==> config.mk <==
export PLATFORM = ihp-sg13g2
export DESIGN_NAME = apb_regbank_completer
export DESIGN_NICKNAME = d
export VERILOG_FILES = /design/src/rtl/apb_rtl_pkg.sv /design/src/rtl/apb_wait_counter.sv /design/src/rtl/apb_regbank_completer.sv
export SDC_FILE = /design/constraint.sdc
export NUM_CORES = 1
export LEC_CHECK = 0
export BUFFER_PORTS_ARGS = -buffer_cell sg13g2_buf_2
export CORE_AREA = 20 20 238 241
export DETAILED_ROUTE_END_ITERATION = 10
export DIE_AREA = 0 0 258 261
export GPL_TIMING_DRIVEN = 1
export HOLD_SLACK_MARGIN = 0.06
export PLACE_DENSITY = 0.92
export SLEW_MARGIN = 30
export SYNTH_ARGS = -nofsm -noshare
export SYNTH_HDL_FRONTEND = slang
export SYNTH_SLANG_ARGS = --single-unit
==> constraint.sdc <==
create_clock -name PCLK -period 4.57 [get_ports PCLK]
set_clock_uncertainty 0.2 [all_clocks]
set_input_delay 0.457 -clock PCLK [delete_from_list [all_inputs] [get_ports PCLK]]
set_output_delay 0.457 -clock PCLK [all_outputs]
set_load 0.01 [all_outputs]
==> src/rtl/apb_rtl_pkg.sv <==
// Shared types and helpers for the APB register-bank completer.
// Holds the transfer FSM encoding and data-width derived constants.
package apb_rtl_pkg;

    typedef enum logic [1:0] {
        ST_IDLE = 2'd0,
        ST_WAIT = 2'd1,
        ST_DONE = 2'd2
    } apb_state_t;

    localparam int WAIT_CNT_W = 4;

    function automatic int strb_w(input int data_width);
        return data_width / 8;
    endfunction

    // log2 of the number of bytes in one data word (8/16/32-bit buses only)
    function automatic int addr_lsb(input int data_width);
        return (data_width == 32) ? 2 : ((data_width == 16) ? 1 : 0);
    endfunction

endpackage

==> src/rtl/apb_wait_counter.sv <==
// Loadable 4-bit down-counter that paces the APB access-phase wait states.
// done flags the last wait cycle (count of one) so the FSM can leave WAIT.
module apb_wait_counter
    import apb_rtl_pkg::*;
(
    input  logic                  clk,
    input  logic                  rst_n,
    input  logic                  load,
    input  logic [WAIT_CNT_W-1:0] load_val,
    input  logic                  en,
    output logic                  done
);

    logic [WAIT_CNT_W-1:0] cnt_reg;
    logic [WAIT_CNT_W-1:0] cnt_next;

    always_comb begin
        cnt_next = cnt_reg;
        if (load) begin
            cnt_next = load_val;
        end else if (en && (cnt_reg != '0)) begin
            cnt_next = cnt_reg - 1'b1;
        end
    end

    always_ff @(posedge clk or negedge rst_n) begin
        if (!rst_n) begin
            cnt_reg <= '0;
        end else begin
            cnt_reg <= cnt_next;
        end
    end

    assign done = (cnt_reg == WAIT_CNT_W'(1));

endmodule

==> src/rtl/apb_regbank_completer.sv <==
// APB4 completer fronting NUM_REGS software registers with wait states,
// byte strobes, read-only masking and PSLVERR; exports contents and write pulses.
module apb_regbank_completer
    import apb_rtl_pkg::*;
#(
    parameter int                     ADDR_WIDTH  = 12,
    parameter int                     DATA_WIDTH  = 32,
    parameter int                     NUM_REGS    = 8,
    parameter int                     WAIT_STATES = 0,
    parameter logic [NUM_REGS-1:0]    RO_MASK     = '0,
    parameter logic [DATA_WIDTH-1:0]  RESET_VAL   = '0
) (
    input  logic                           PCLK,
    input  logic                           PRESETn,
    input  logic                           PSEL,
    input  logic                           PENABLE,
    input  logic                           PWRITE,
    input  logic [ADDR_WIDTH-1:0]          PADDR,
    input  logic [DATA_WIDTH-1:0]          PWDATA,
    input  logic [DATA_WIDTH/8-1:0]        PSTRB,
    output logic                           PREADY,
    output logic [DATA_WIDTH-1:0]          PRDATA,
    output logic                           PSLVERR,
    output logic [NUM_REGS*DATA_WIDTH-1:0] reg_q,
    output logic [NUM_REGS-1:0]            wr_pulse
);

    localparam int STRB_W = strb_w(DATA_WIDTH);
    localparam int LSB    = addr_lsb(DATA_WIDTH);
    localparam int IDX_W  = ADDR_WIDTH - LSB;
    localparam int SEL_W  = (NUM_REGS > 1) ? $clog2(NUM_REGS) : 1;

    apb_state_t state_reg;
    apb_state_t state_next;

    logic                   setup;
    logic [IDX_W-1:0]       setup_idx;
    logic [SEL_W-1:0]       setup_sel;
    logic                   offset_err;
    logic                   range_err;
    logic                   ro_hit;
    logic                   setup_err;

    logic [SEL_W-1:0]       sel_reg;
    logic                   write_reg;
    logic                   err_reg;
    logic                   pready_reg;
    logic [DATA_WIDTH-1:0]  prdata_reg;
    logic                   pslverr_reg;

    logic [SEL_W-1:0]       acc_sel;
    logic                   acc_err;
    logic                   acc_write;
    logic [DATA_WIDTH-1:0]  rd_word;
    logic                   commit;
    logic                   cnt_load;
    logic                   cnt_en;
    logic                   cnt_done;
    logic [NUM_REGS*DATA_WIDTH-1:0] reg_flat;

    // ---------------- Setup-phase decode ----------------
    assign setup     = PSEL && !PENABLE;
    assign setup_idx = PADDR[ADDR_WIDTH-1:LSB];
    assign setup_sel = setup_idx[SEL_W-1:0];
    assign range_err = (32'(setup_idx) >= 32'(NUM_REGS));

    generate
        if (LSB > 0) begin : g_offset
            assign offset_err = |PADDR[LSB-1:0];
        end else begin : g_no_offset
            assign offset_err = 1'b0;
        end
    endgenerate

    always_comb begin
        ro_hit = 1'b0;
        for (int i = 0; i < NUM_REGS; i++) begin
            if ((32'(setup_idx) == 32'(i)) && RO_MASK[i]) begin
                ro_hit = 1'b1;
            end
        end
    end

    assign setup_err = range_err || offset_err || (PWRITE && ro_hit);

    // ---------------- Wait-state counter ----------------
    apb_wait_counter u_wait_counter (
        .clk      (PCLK),
        .rst_n    (PRESETn),
        .load     (cnt_load),
        .load_val (WAIT_CNT_W'(WAIT_STATES)),
        .en       (cnt_en),
        .done     (cnt_done)
    );

    // ---------------- Transfer FSM ----------------
    always_comb begin
        state_next = state_reg;
        cnt_load   = 1'b0;
        cnt_en     = 1'b0;
        case (state_reg)
            ST_IDLE: begin
                if (setup) begin
                    if (WAIT_STATES == 0) begin
                        state_next = ST_DONE;
                    end else begin
                        state_next = ST_WAIT;
                        cnt_load   = 1'b1;
                    end
                end
            end
            ST_WAIT: begin
                // Dropping PSEL mid-access abandons the transfer silently
                if (!PSEL) begin
                    state_next = ST_IDLE;
                end else begin
                    cnt_en = 1'b1;
                    if (cnt_done) begin
                        state_next = ST_DONE;
                    end
                end
            end
            ST_DONE: begin
                state_next = ST_IDLE;
            end
            default: begin
                state_next = ST_IDLE;
            end
        endcase
    end

    // With zero wait states DONE is entered straight from setup, before the latch exists
    assign acc_sel   = (state_reg == ST_IDLE) ? setup_sel : sel_reg;
    assign acc_err   = (state_reg == ST_IDLE) ? setup_err : err_reg;
    assign acc_write = (state_reg == ST_IDLE) ? PWRITE    : write_reg;

    always_comb begin
        rd_word = '0;
        for (int i = 0; i < NUM_REGS; i++) begin
            if (acc_sel == SEL_W'(i)) begin
                rd_word = reg_flat[i*DATA_WIDTH +: DATA_WIDTH];
            end
        end
    end

    always_ff @(posedge PCLK or negedge PRESETn) begin
        if (!PRESETn) begin
            state_reg   <= ST_IDLE;
            sel_reg     <= '0;
            write_reg   <= 1'b0;
            err_reg     <= 1'b0;
            pready_reg  <= 1'b0;
            prdata_reg  <= '0;
            pslverr_reg <= 1'b0;
        end else begin
            state_reg  <= state_next;
            pready_reg <= (state_next == ST_DONE);
            if ((state_reg == ST_IDLE) && setup) begin
                sel_reg   <= setup_sel;
                write_reg <= PWRITE;
                err_reg   <= setup_err;
            end
            if (state_next == ST_DONE) begin
                prdata_reg  <= (acc_err || acc_write) ? '0 : rd_word;
                pslverr_reg <= acc_err;
            end
        end
    end

    assign PREADY  = pready_reg;
    assign PRDATA  = prdata_reg;
    assign PSLVERR = pslverr_reg;

    // ---------------- Register array with byte-strobe merge ----------------
    assign commit = (state_reg == ST_DONE) && write_reg && !err_reg;

    genvar gi;
    generate
        for (gi = 0; gi < NUM_REGS; gi++) begin : g_reg
            logic [DATA_WIDTH-1:0] q_reg;
            logic                  pulse_reg;
            logic                  hit;

            assign hit = commit && (sel_reg == SEL_W'(gi));

            always_ff @(posedge PCLK or negedge PRESETn) begin
                if (!PRESETn) begin
                    q_reg     <= RESET_VAL;
                    pulse_reg <= 1'b0;
                end else begin
                    pulse_reg <= hit;
                    if (hit) begin
                        for (int b = 0; b < STRB_W; b++) begin
                            if (PSTRB[b]) begin
                                q_reg[b*8 +: 8] <= PWDATA[b*8 +: 8];
                            end
                        end
                    end
                end
            end

            assign reg_flat[gi*DATA_WIDTH +: DATA_WIDTH] = q_reg;
            assign wr_pulse[gi] = pulse_reg;
        end
    endgenerate

    assign reg_q = reg_flat;

endmodule
==> ihp-sg13g2_excerpts/config.mk <==
# Some lines of ihp-sg13g2/config.mk
# The design's config.mk overrides what is set with ?=.
export DONT_USE_CELLS += \
sg13g2_lgcp_1 \
sg13g2_sighold \
sg13g2_slgcp_1 \
sg13g2_dfrbp_2
export MIN_ROUTING_LAYER    ?= Metal2
export MAX_ROUTING_LAYER    ?= Metal5
==> ihp-sg13g2_excerpts/tech.lef <==
# Some lines of ihp-sg13g2/lef/sg13g2_tech.lef
LAYER Metal2
  TYPE ROUTING ;
  DIRECTION VERTICAL ;
  PITCH 0.48 ;
  WIDTH 0.20 ;
END Metal2
LAYER Metal3
  TYPE ROUTING ;
  DIRECTION HORIZONTAL ;
  PITCH 0.42 ;
  WIDTH 0.20 ;
END Metal3
LAYER Metal4
  TYPE ROUTING ;
  DIRECTION VERTICAL ;
  PITCH 0.48 ;
  WIDTH 0.20 ;
END Metal4
LAYER Metal5
  TYPE ROUTING ;
  DIRECTION HORIZONTAL ;
  PITCH 0.42 ;
  WIDTH 0.20 ;
END Metal5
# Some lines of ihp-sg13g2/lef/sg13g2_stdcell.lef
SITE CoreSite
  CLASS CORE ;
  SIZE 0.48 BY 3.78 ;
END CoreSite
==> ihp-sg13g2_excerpts/setRC.tcl <==
# Some lines of ihp-sg13g2/setRC.tcl
# kohm/um and pF/um, for estimates until the routed wires are extracted.
set_layer_rc -layer Metal2 -resistance 2.53519E-03 -capacitance 1.69121E-04
set_layer_rc -layer Metal3 -resistance 1.54329E-03 -capacitance 1.82832E-04
set_layer_rc -layer Metal4 -resistance 6.31424E-04 -capacitance 1.66454E-04
set_layer_rc -layer Metal5 -resistance 6.84051E-04 -capacitance 8.57431E-05
set_wire_rc -signal -resistance 2.07259E-03 -capacitance 1.73072E-04
set_wire_rc -clock -resistance 2.48603E-03 -capacitance 1.44812E-04
==> ihp-sg13g2_excerpts/cells.lib <==
/* Excerpt of the cell library that the flow read, with its values unchanged. Cells: for some kinds
   of gate, the type with the most instances after synthesis. It also covers part of the worst setup
   path after layout. Some of that path's arcs have their delay table, with only the index points
   near the path's slews and loads. Of an arc's conditions, only those that set its delay on the
   path are kept. Other cells, attributes and tables are omitted. */
/* ihp-sg13g2/lib/sg13g2_stdcell_typ_1p20V_25C.lib */
library (sg13g2_stdcell_typ_1p20V_25C) {
  delay_model : table_lookup;
  capacitive_load_unit (1,pf);
  leakage_power_unit : "1pW";
  time_unit : "1ns";
  voltage_unit : "1V";
  nom_temperature : 25;
  nom_voltage : 1.2;
  operating_conditions (sg13g2_stdcell_typ_1p20V_25C) {
    process : 1;
    temperature : 25;
    voltage : 1.2;
  }
  lu_table_template (TIMING_DELAY_7x7ds1) {
    variable_1 : input_net_transition;
    variable_2 : total_output_net_capacitance;
  }
  cell (sg13g2_a221oi_1) {
    area : 14.5152;
    pin (Y) {
      direction : "output";
      function : "!((A1*A2)+(B1*B2)+C1)";
      timing () {
        related_pin : "B1";
        timing_sense : negative_unate;
        timing_type : combinational;
        when : "(A1 * !A2 * B2 * !C1)";
        cell_rise (TIMING_DELAY_7x7ds1) {
          index_1 ("0.0186, 0.0966");
          index_2 ("0.001, 0.0234");
          values ( \
            "0.0954356, 0.296232", \
            "0.122105, 0.32595" \
          );
        }
      }
    }
    pin (A1) {
      direction : "input";
      capacitance : 0.00296655;
      rise_capacitance : 0.00294125;
      fall_capacitance : 0.00299185;
    }
    pin (A2) {
      direction : "input";
      capacitance : 0.00300247;
      rise_capacitance : 0.00305076;
      fall_capacitance : 0.00295419;
    }
    pin (B1) {
      direction : "input";
      capacitance : 0.00292453;
      rise_capacitance : 0.00291621;
      fall_capacitance : 0.00293285;
    }
    pin (B2) {
      direction : "input";
      capacitance : 0.00302059;
      rise_capacitance : 0.00308525;
      fall_capacitance : 0.00295594;
    }
    pin (C1) {
      direction : "input";
      capacitance : 0.0028559;
      rise_capacitance : 0.00293337;
      fall_capacitance : 0.00277843;
    }
  }
  cell (sg13g2_a22oi_1) {
    area : 10.8486;
    cell_leakage_power : 138.865;
    pin (Y) {
      direction : "output";
      function : "!((A1*A2)+(B1*B2))";
    }
    pin (A1) {
      direction : "input";
      capacitance : 0.00310361;
      rise_capacitance : 0.00308057;
      fall_capacitance : 0.00312665;
    }
    pin (A2) {
      direction : "input";
      capacitance : 0.00309569;
      rise_capacitance : 0.00314706;
      fall_capacitance : 0.00304433;
    }
    pin (B1) {
      direction : "input";
      capacitance : 0.00303787;
      rise_capacitance : 0.00317505;
      fall_capacitance : 0.0029007;
    }
    pin (B2) {
      direction : "input";
      capacitance : 0.00301539;
      rise_capacitance : 0.00307879;
      fall_capacitance : 0.002952;
    }
  }
  cell (sg13g2_and3_1) {
    area : 12.7008;
    pin (X) {
      direction : "output";
      function : "(A*B*C)";
      timing () {
        related_pin : "C";
        timing_sense : positive_unate;
        timing_type : combinational;
        cell_rise (TIMING_DELAY_7x7ds1) {
          index_1 ("0.0966, 0.174, 0.3294");
          index_2 ("0.001, 0.0234");
          values ( \
            "0.132, 0.208011", \
            "0.152779, 0.230248", \
            "0.18448, 0.264937" \
          );
        }
      }
    }
    pin (A) {
      direction : "input";
      capacitance : 0.00253572;
      rise_capacitance : 0.0025286;
      fall_capacitance : 0.00254283;
    }
    pin (B) {
      direction : "input";
      capacitance : 0.00251441;
      rise_capacitance : 0.00255653;
      fall_capacitance : 0.00247229;
    }
    pin (C) {
      direction : "input";
      capacitance : 0.00252248;
      rise_capacitance : 0.00257661;
      fall_capacitance : 0.00246835;
    }
  }
  cell (sg13g2_buf_1) {
    area : 7.2576;
    cell_leakage_power : 110.317;
    pin (X) {
      direction : "output";
      function : "A";
      timing () {
        related_pin : "A";
        timing_sense : positive_unate;
        timing_type : combinational;
        cell_rise (TIMING_DELAY_7x7ds1) {
          index_1 ("0.0966, 0.174, 0.3294");
          index_2 ("0.039, 0.0648, 0.108");
          values ( \
            "0.192875, 0.26469, 0.385024", \
            "0.214343, 0.286279, 0.406452", \
            "0.246186, 0.317797, 0.437829" \
          );
        }
      }
    }
    pin (A) {
      direction : "input";
      capacitance : 0.00226339;
      rise_capacitance : 0.00229273;
      fall_capacitance : 0.00223405;
    }
  }
  cell (sg13g2_dfrbpq_1) {
    area : 48.9888;
    cell_leakage_power : 510.516;
    pin (Q) {
      direction : "output";
      function : "IQ";
      timing () {
        related_pin : "CLK";
        timing_sense : non_unate;
        timing_type : rising_edge;
        cell_rise (TIMING_DELAY_7x7ds1) {
          index_1 ("0.0186, 0.0966");
          index_2 ("0.0234, 0.039");
          values ( \
            "0.221556, 0.264872", \
            "0.259702, 0.303134" \
          );
        }
      }
    }
    pin (CLK) {
      direction : "input";
      capacitance : 0.00276968;
      rise_capacitance : 0.00296935;
      fall_capacitance : 0.00253673;
    }
    pin (D) {
      direction : "input";
      capacitance : 0.00141962;
      rise_capacitance : 0.00140953;
      fall_capacitance : 0.00142972;
    }
    pin (RESET_B) {
      direction : "input";
      capacitance : 0.00508666;
      rise_capacitance : 0.00509659;
      fall_capacitance : 0.00507838;
    }
    ff (IQ,IQN) {
      clear : "RESET_B'";
      clocked_on : "CLK";
      next_state : "D";
    }
  }
  cell (sg13g2_mux2_1) {
    area : 18.144;
    cell_leakage_power : 246.339;
    pin (X) {
      direction : "output";
      function : "(!S*A0)+(S*A1)";
      timing () {
        related_pin : "S";
        timing_sense : negative_unate;
        timing_type : combinational;
        when : "(A0 * !A1)";
        cell_rise (TIMING_DELAY_7x7ds1) {
          index_1 ("0.0186, 0.0966");
          index_2 ("0.0234, 0.039, 0.0648, 0.108");
          values ( \
            "0.184804, 0.228487, 0.300162, 0.420002", \
            "0.218209, 0.261906, 0.333675, 0.453421" \
          );
        }
      }
    }
    pin (A0) {
      direction : "input";
      capacitance : 0.00278055;
      rise_capacitance : 0.00282301;
      fall_capacitance : 0.00273808;
    }
    pin (A1) {
      direction : "input";
      capacitance : 0.00288461;
      rise_capacitance : 0.0029269;
      fall_capacitance : 0.00284232;
    }
    pin (S) {
      direction : "input";
      capacitance : 0.00505031;
      rise_capacitance : 0.00509659;
      fall_capacitance : 0.00500403;
    }
  }
  cell (sg13g2_nand2_1) {
    area : 7.2576;
    cell_leakage_power : 81.2456;
    pin (Y) {
      direction : "output";
      function : "!(A*B)";
    }
    pin (A) {
      direction : "input";
      capacitance : 0.00288593;
      rise_capacitance : 0.00292764;
      fall_capacitance : 0.00284422;
    }
    pin (B) {
      direction : "input";
      capacitance : 0.00297812;
      rise_capacitance : 0.00309603;
      fall_capacitance : 0.0028602;
    }
  }
  cell (sg13g2_nor2_2) {
    area : 10.8864;
    pin (Y) {
      direction : "output";
      function : "!(A+B)";
      timing () {
        related_pin : "A";
        timing_sense : negative_unate;
        timing_type : combinational;
        cell_fall (TIMING_DELAY_7x7ds1) {
          index_1 ("0.0966, 0.174, 0.3294");
          index_2 ("0.001, 0.0234, 0.039");
          values ( \
            "0.0488899, 0.091966, 0.11369", \
            "0.0630889, 0.119788, 0.147083", \
            "0.0821447, 0.160538, 0.196736" \
          );
        }
      }
    }
    pin (A) {
      direction : "input";
      capacitance : 0.00580332;
      rise_capacitance : 0.0057576;
      fall_capacitance : 0.00584904;
    }
    pin (B) {
      direction : "input";
      capacitance : 0.00560432;
      rise_capacitance : 0.00575112;
      fall_capacitance : 0.00545751;
    }
  }
  cell (sg13g2_o21ai_1) {
    area : 9.072;
    pin (Y) {
      direction : "output";
      function : "!((A1+A2)*B1)";
      timing () {
        related_pin : "A2";
        timing_sense : negative_unate;
        timing_type : combinational;
        cell_fall (TIMING_DELAY_7x7ds1) {
          index_1 ("0.0186, 0.0966");
          index_2 ("0.001, 0.0234");
          values ( \
            "0.0393224, 0.133673", \
            "0.0625656, 0.168741" \
          );
        }
      }
    }
    pin (A1) {
      direction : "input";
      capacitance : 0.00337155;
      rise_capacitance : 0.00346418;
      fall_capacitance : 0.00327892;
    }
    pin (A2) {
      direction : "input";
      capacitance : 0.0033406;
      rise_capacitance : 0.00352754;
      fall_capacitance : 0.00315366;
    }
    pin (B1) {
      direction : "input";
      capacitance : 0.00320963;
      rise_capacitance : 0.00329962;
      fall_capacitance : 0.00311964;
    }
  }
}
; The excerpt's cells in the synthesized netlist
[synth_cell_usage]
columns = lib_cell, count, area_um2
row1 = mux2_1, 319, 5787.9
row2 = dfrbpq_1, 308, 15088.6
row3 = nand2_1, 78, 566.1
row4 = a22oi_1, 66, 716.0
row5 = buf_1, 54, 391.9
row6 = o21ai_1, 34, 308.4
row7 = a221oi_1, 31, 450.0
row8 = and3_1, 7, 88.9
row9 = nor2_2, 7, 76.2
row10 = types not in the excerpt (22), 209, 2277.1
row11 = total, 1113, 25751.1

; Cell delays on the worst setup path of the routed design
; Loads are pin plus wire capacitance. Wire resistance can move a delay away from a plain table lookup.
[layout_launch]
path_type = reg2reg
launch_clock_arrival_ns = 0.3039
[layout_arcs]
columns = lib_cell, pins, edge_in_out, input_wire_delay_ns, input_transition_ns, output_load_pF, cell_delay_ns
row1 = dfrbpq_1, CLK->Q, rise->rise, 0.0000, 0.0249, 0.0346, 0.2556
row2 = nor2_2, A->Y, rise->fall, 0.0001, 0.1455, 0.0241, 0.1106
row3 = mux2_1, S->X, fall->rise, 0.0002, 0.0722, 0.0427, 0.2612
row4 = buf_1, A->X, rise->rise, 0.0001, 0.1807, 0.0522, 0.2514
row5 = buf_1, A->X, rise->rise, 0.0020, 0.2174, 0.0418, 0.2305
row6 = buf_1, A->X, rise->rise, 0.0004, 0.1758, 0.0409, 0.2194
row7 = buf_1, A->X, rise->rise, 0.0014, 0.1724, 0.0422, 0.2224
row8 = nor2b_1, A->Y, rise->fall, 0.0003, 0.1776, 0.0084, 0.0880
row9 = a221oi_1, B1->Y, fall->rise, 0.0001, 0.0607, 0.0085, 0.1773
row10 = and3_1, C->X, rise->rise, 0.0001, 0.1700, 0.0046, 0.1641
row11 = o21ai_1, A2->Y, rise->fall, 0.0000, 0.0391, 0.0021, 0.0503
[layout_capture]
arrival_time_ns = 2.3395
required_ns = 4.5434
path_slack_ns = 2.2039

==> impl_metrics.env <==
export IMPL_outcome="finished clean"
export IMPL_cts_buffers=48
export IMPL_arrival_ns=2.34
export IMPL_overflow=0
export IMPL_total_power_mw=6.22
export IMPL_drt_iter0_drc=802
export IMPL_fin_tns_setup_ns=0
export IMPL_synth_cells=1113
export IMPL_nets=1535
export IMPL_critical_path_endpoint_type="flop"
export IMPL_p_per_area_nw_per_um2=205
export IMPL_ys_ff_latch=308
export IMPL_ios=351
export IMPL_antenna_found_initial=0
export IMPL_setup_viol=0
export IMPL_leakage_nw=1290
export IMPL_core_sq_um=46800
export IMPL_drv_cap=0
export IMPL_port_buffers=350
export IMPL_cts_max_level=3
export IMPL_die_area_sq_um=67300
export IMPL_clk_path_buf_depth=3
export IMPL_cts_setup_buffers=0
export IMPL_fmaxAchievable_ghz=0.423
export IMPL_vias=10900
export IMPL_rows=57
export IMPL_period_needed_ns=2.37
export IMPL_post_cts_resized=0
export IMPL_regToRegSetupSlack_ns=2.20
export IMPL_placed_area_sq_um=28300
export IMPL_largest_reg_flops=256
export IMPL_totalWireLength_mm=68.5
export IMPL_clock_root_buffer="buf_8"
export IMPL_gp_congestion=0.605
export IMPL_track_usage=0.128
export IMPL_fin_area_sq_um=30300
export IMPL_cp_data_required_time_ns=4.54
export IMPL_start_util=0.550
export IMPL_syn_avg_cell_area_sq_um=23.1
export IMPL_hold_buffers=0
export IMPL_relSlewSlack=0.783
export IMPL_rsz0062_at_grt="no"
export IMPL_synth_cell_types=31
export IMPL_min_from="PRDATA[25]"
export IMPL_layout_commonest_cell="buf_2"
export IMPL_r2r_end="PRDATA[6]"
export IMPL_r2r_cells=10
export IMPL_drv_slew=0
export IMPL_clk_pin_slew_worst_paths_ns=0.03
export IMPL_grt_max_degree=9
export IMPL_ys_seq_area_frac=0.586
export IMPL_synthToLayoutAreaGrowth_pct=17.6
export IMPL_synth_nets=1166
export IMPL_peakVddDrop_v=0.00300
export IMPL_die_y_um=261
export IMPL_metal3_wirelength_mm=30.7
export IMPL_netlist_area_sq_um=25800
export IMPL_wl_metal2_mm=34.2
export IMPL_dp_hpwl_mm=52.3
export IMPL_post_route_period_util=0.518
export IMPL_start_kind="flop"
export IMPL_grt_pass1_wl_mm=96.2
export IMPL_routedWlPerCell_um=46.2
export IMPL_insertion_delay_ns=0.31
export IMPL_crit_fanout=8
export IMPL_grt_pass1_vias=10800
export IMPL_holdPathStages=2
export IMPL_vias_per_cell=7.33
export IMPL_die_w_um=258
export IMPL_num_antenna_cells=0
export IMPL_min_path_type="flop to flop"
export IMPL_first_pass_iters=4
export IMPL_taps=0
export IMPL_numClockSinks=308
export IMPL_route_metal4_wl_mm=3.60
export IMPL_drc_errors=0
export IMPL_crit_path_start="state_reg[0]"
export IMPL_drive_above_1_share=0.281
export IMPL_hold_path_end="PRDATA[25]"
export IMPL_hold_viol_final=0
export IMPL_cts_tree="built"
export IMPL_r2r_start="state_reg[0]"
export IMPL_mostFrequentLayoutCells="buf_2, mux2_1, dfrbpq_1"
export IMPL_worstSetupPathType="flop to flop"
export IMPL_drv_fanout=0
export IMPL_synth_ff_type="dfrbpq_1"
export IMPL_worst_slew_pin_slew_ns=0.544
export IMPL_yosys_warnings=1
export IMPL_antenna_left=0
-- Yosys cell counts (5+ instances only) --
library cell,instances,share of area
a21oi_1,36,0.013
buf_4,20,0.011
a221oi_1,31,0.017
nor2_1,15,0.0042
buf_1,54,0.015
nand2b_1,5,0.0018
nor2_2,7,0.0030
o21ai_1,34,0.012
nor2b_1,17,0.0060
buf_2,48,0.017
buf_8,11,0.010
a22oi_1,66,0.028
nand2_1,78,0.022
and3_1,7,0.0035
nor3_1,6,0.0021
a21o_1,6,0.0030
and2_1,16,0.0056
nor4_1,6,0.0025
mux2_1,319,0.22
dfrbpq_1,308,0.59
-- worst max-delay path: stages (launching register included) --
cell and delay (ns):
dfrbpq_1 0.26, nor2_2 0.11, mux2_1 0.26, buf_1 0.25, buf_1 0.23, buf_1 0.22
buf_1 0.22, nor2b_1 0.09, a221oi_1 0.18, and3_1 0.16, o21ai_1 0.05
-- routing by layer --
metal   share of wire  up-vias  GRT usage
Metal1              -     4965          -
Metal2           0.50     5398      0.318
Metal3           0.45      497      0.202
Metal4          0.053        8    0.00458
Metal5        0.00031        -          0
-- cell type report --
| type | instances | area (sq um) |
|---|---|---|
| multi-input cells | 667 | 9220 |
| repair buffers | 453 | 3920 |
| fillers | 2052 | 16600 |
| clock buffers | 49 | 2030 |
| clock inverters | 1 | 10.9 |
| inverters | 4 | 23.6 |
| flip-flops and latches | 308 | 15100 |
-- where the power goes --
group / internal (mW) / switching, mW
clock network: 1.41 / 0.778
registers: 3.70 / 0.0256
logic: 0.109 / 0.194
-- stage by stage --
step / utilization / hold WS [ns] / setup WS (ns) / cells
6_report: 0.647 / 0.0822 / 2.20 / 1482
5_1_grt: 0.647 / 0.0941 / 2.16 / 1482
4_1_cts: 0.647 / 0.0829 / 2.28 / 1482
3_5_place_dp: 0.603 / 0.0756 / 2.19 / 1432
3_3_place_gp: 0.603 / 0.0727 / 2.26 / 1432
2_1_floorplan: - / 0.0756 / 2.90 / 1113
-- cell families (layout without fill, tap and decap cells) --
family | count (synthesis) | in the layout | synth area share
multiplexers | 319 | 319 | 0.225
buffers and inverters | 138 | 507 | 0.0562
flip-flops | 308 | 308 | 0.586
AO/OA/AOI/OAI | 173 | 173 | 0.0729
AND/OR/NAND/NOR | 175 | 175 | 0.0602
-- worst max path at each step --
| stage | endpoint | slack (ns) | cells past startpoint |
|---|---|---|---|
| floorplan | PRDATA[30] | 2.90 | 8 |
| global placement | PRDATA[3] | 2.26 | 9 |
| detailed placement | PRDATA[3] | 2.19 | 9 |
| CTS | PRDATA[6] | 2.28 | 10 |
| global route | PRDATA[6] | 2.16 | 10 |
| finish | PRDATA[6] | 2.20 | 10 |
No activity file was read; power rests on OpenSTA's default activity.
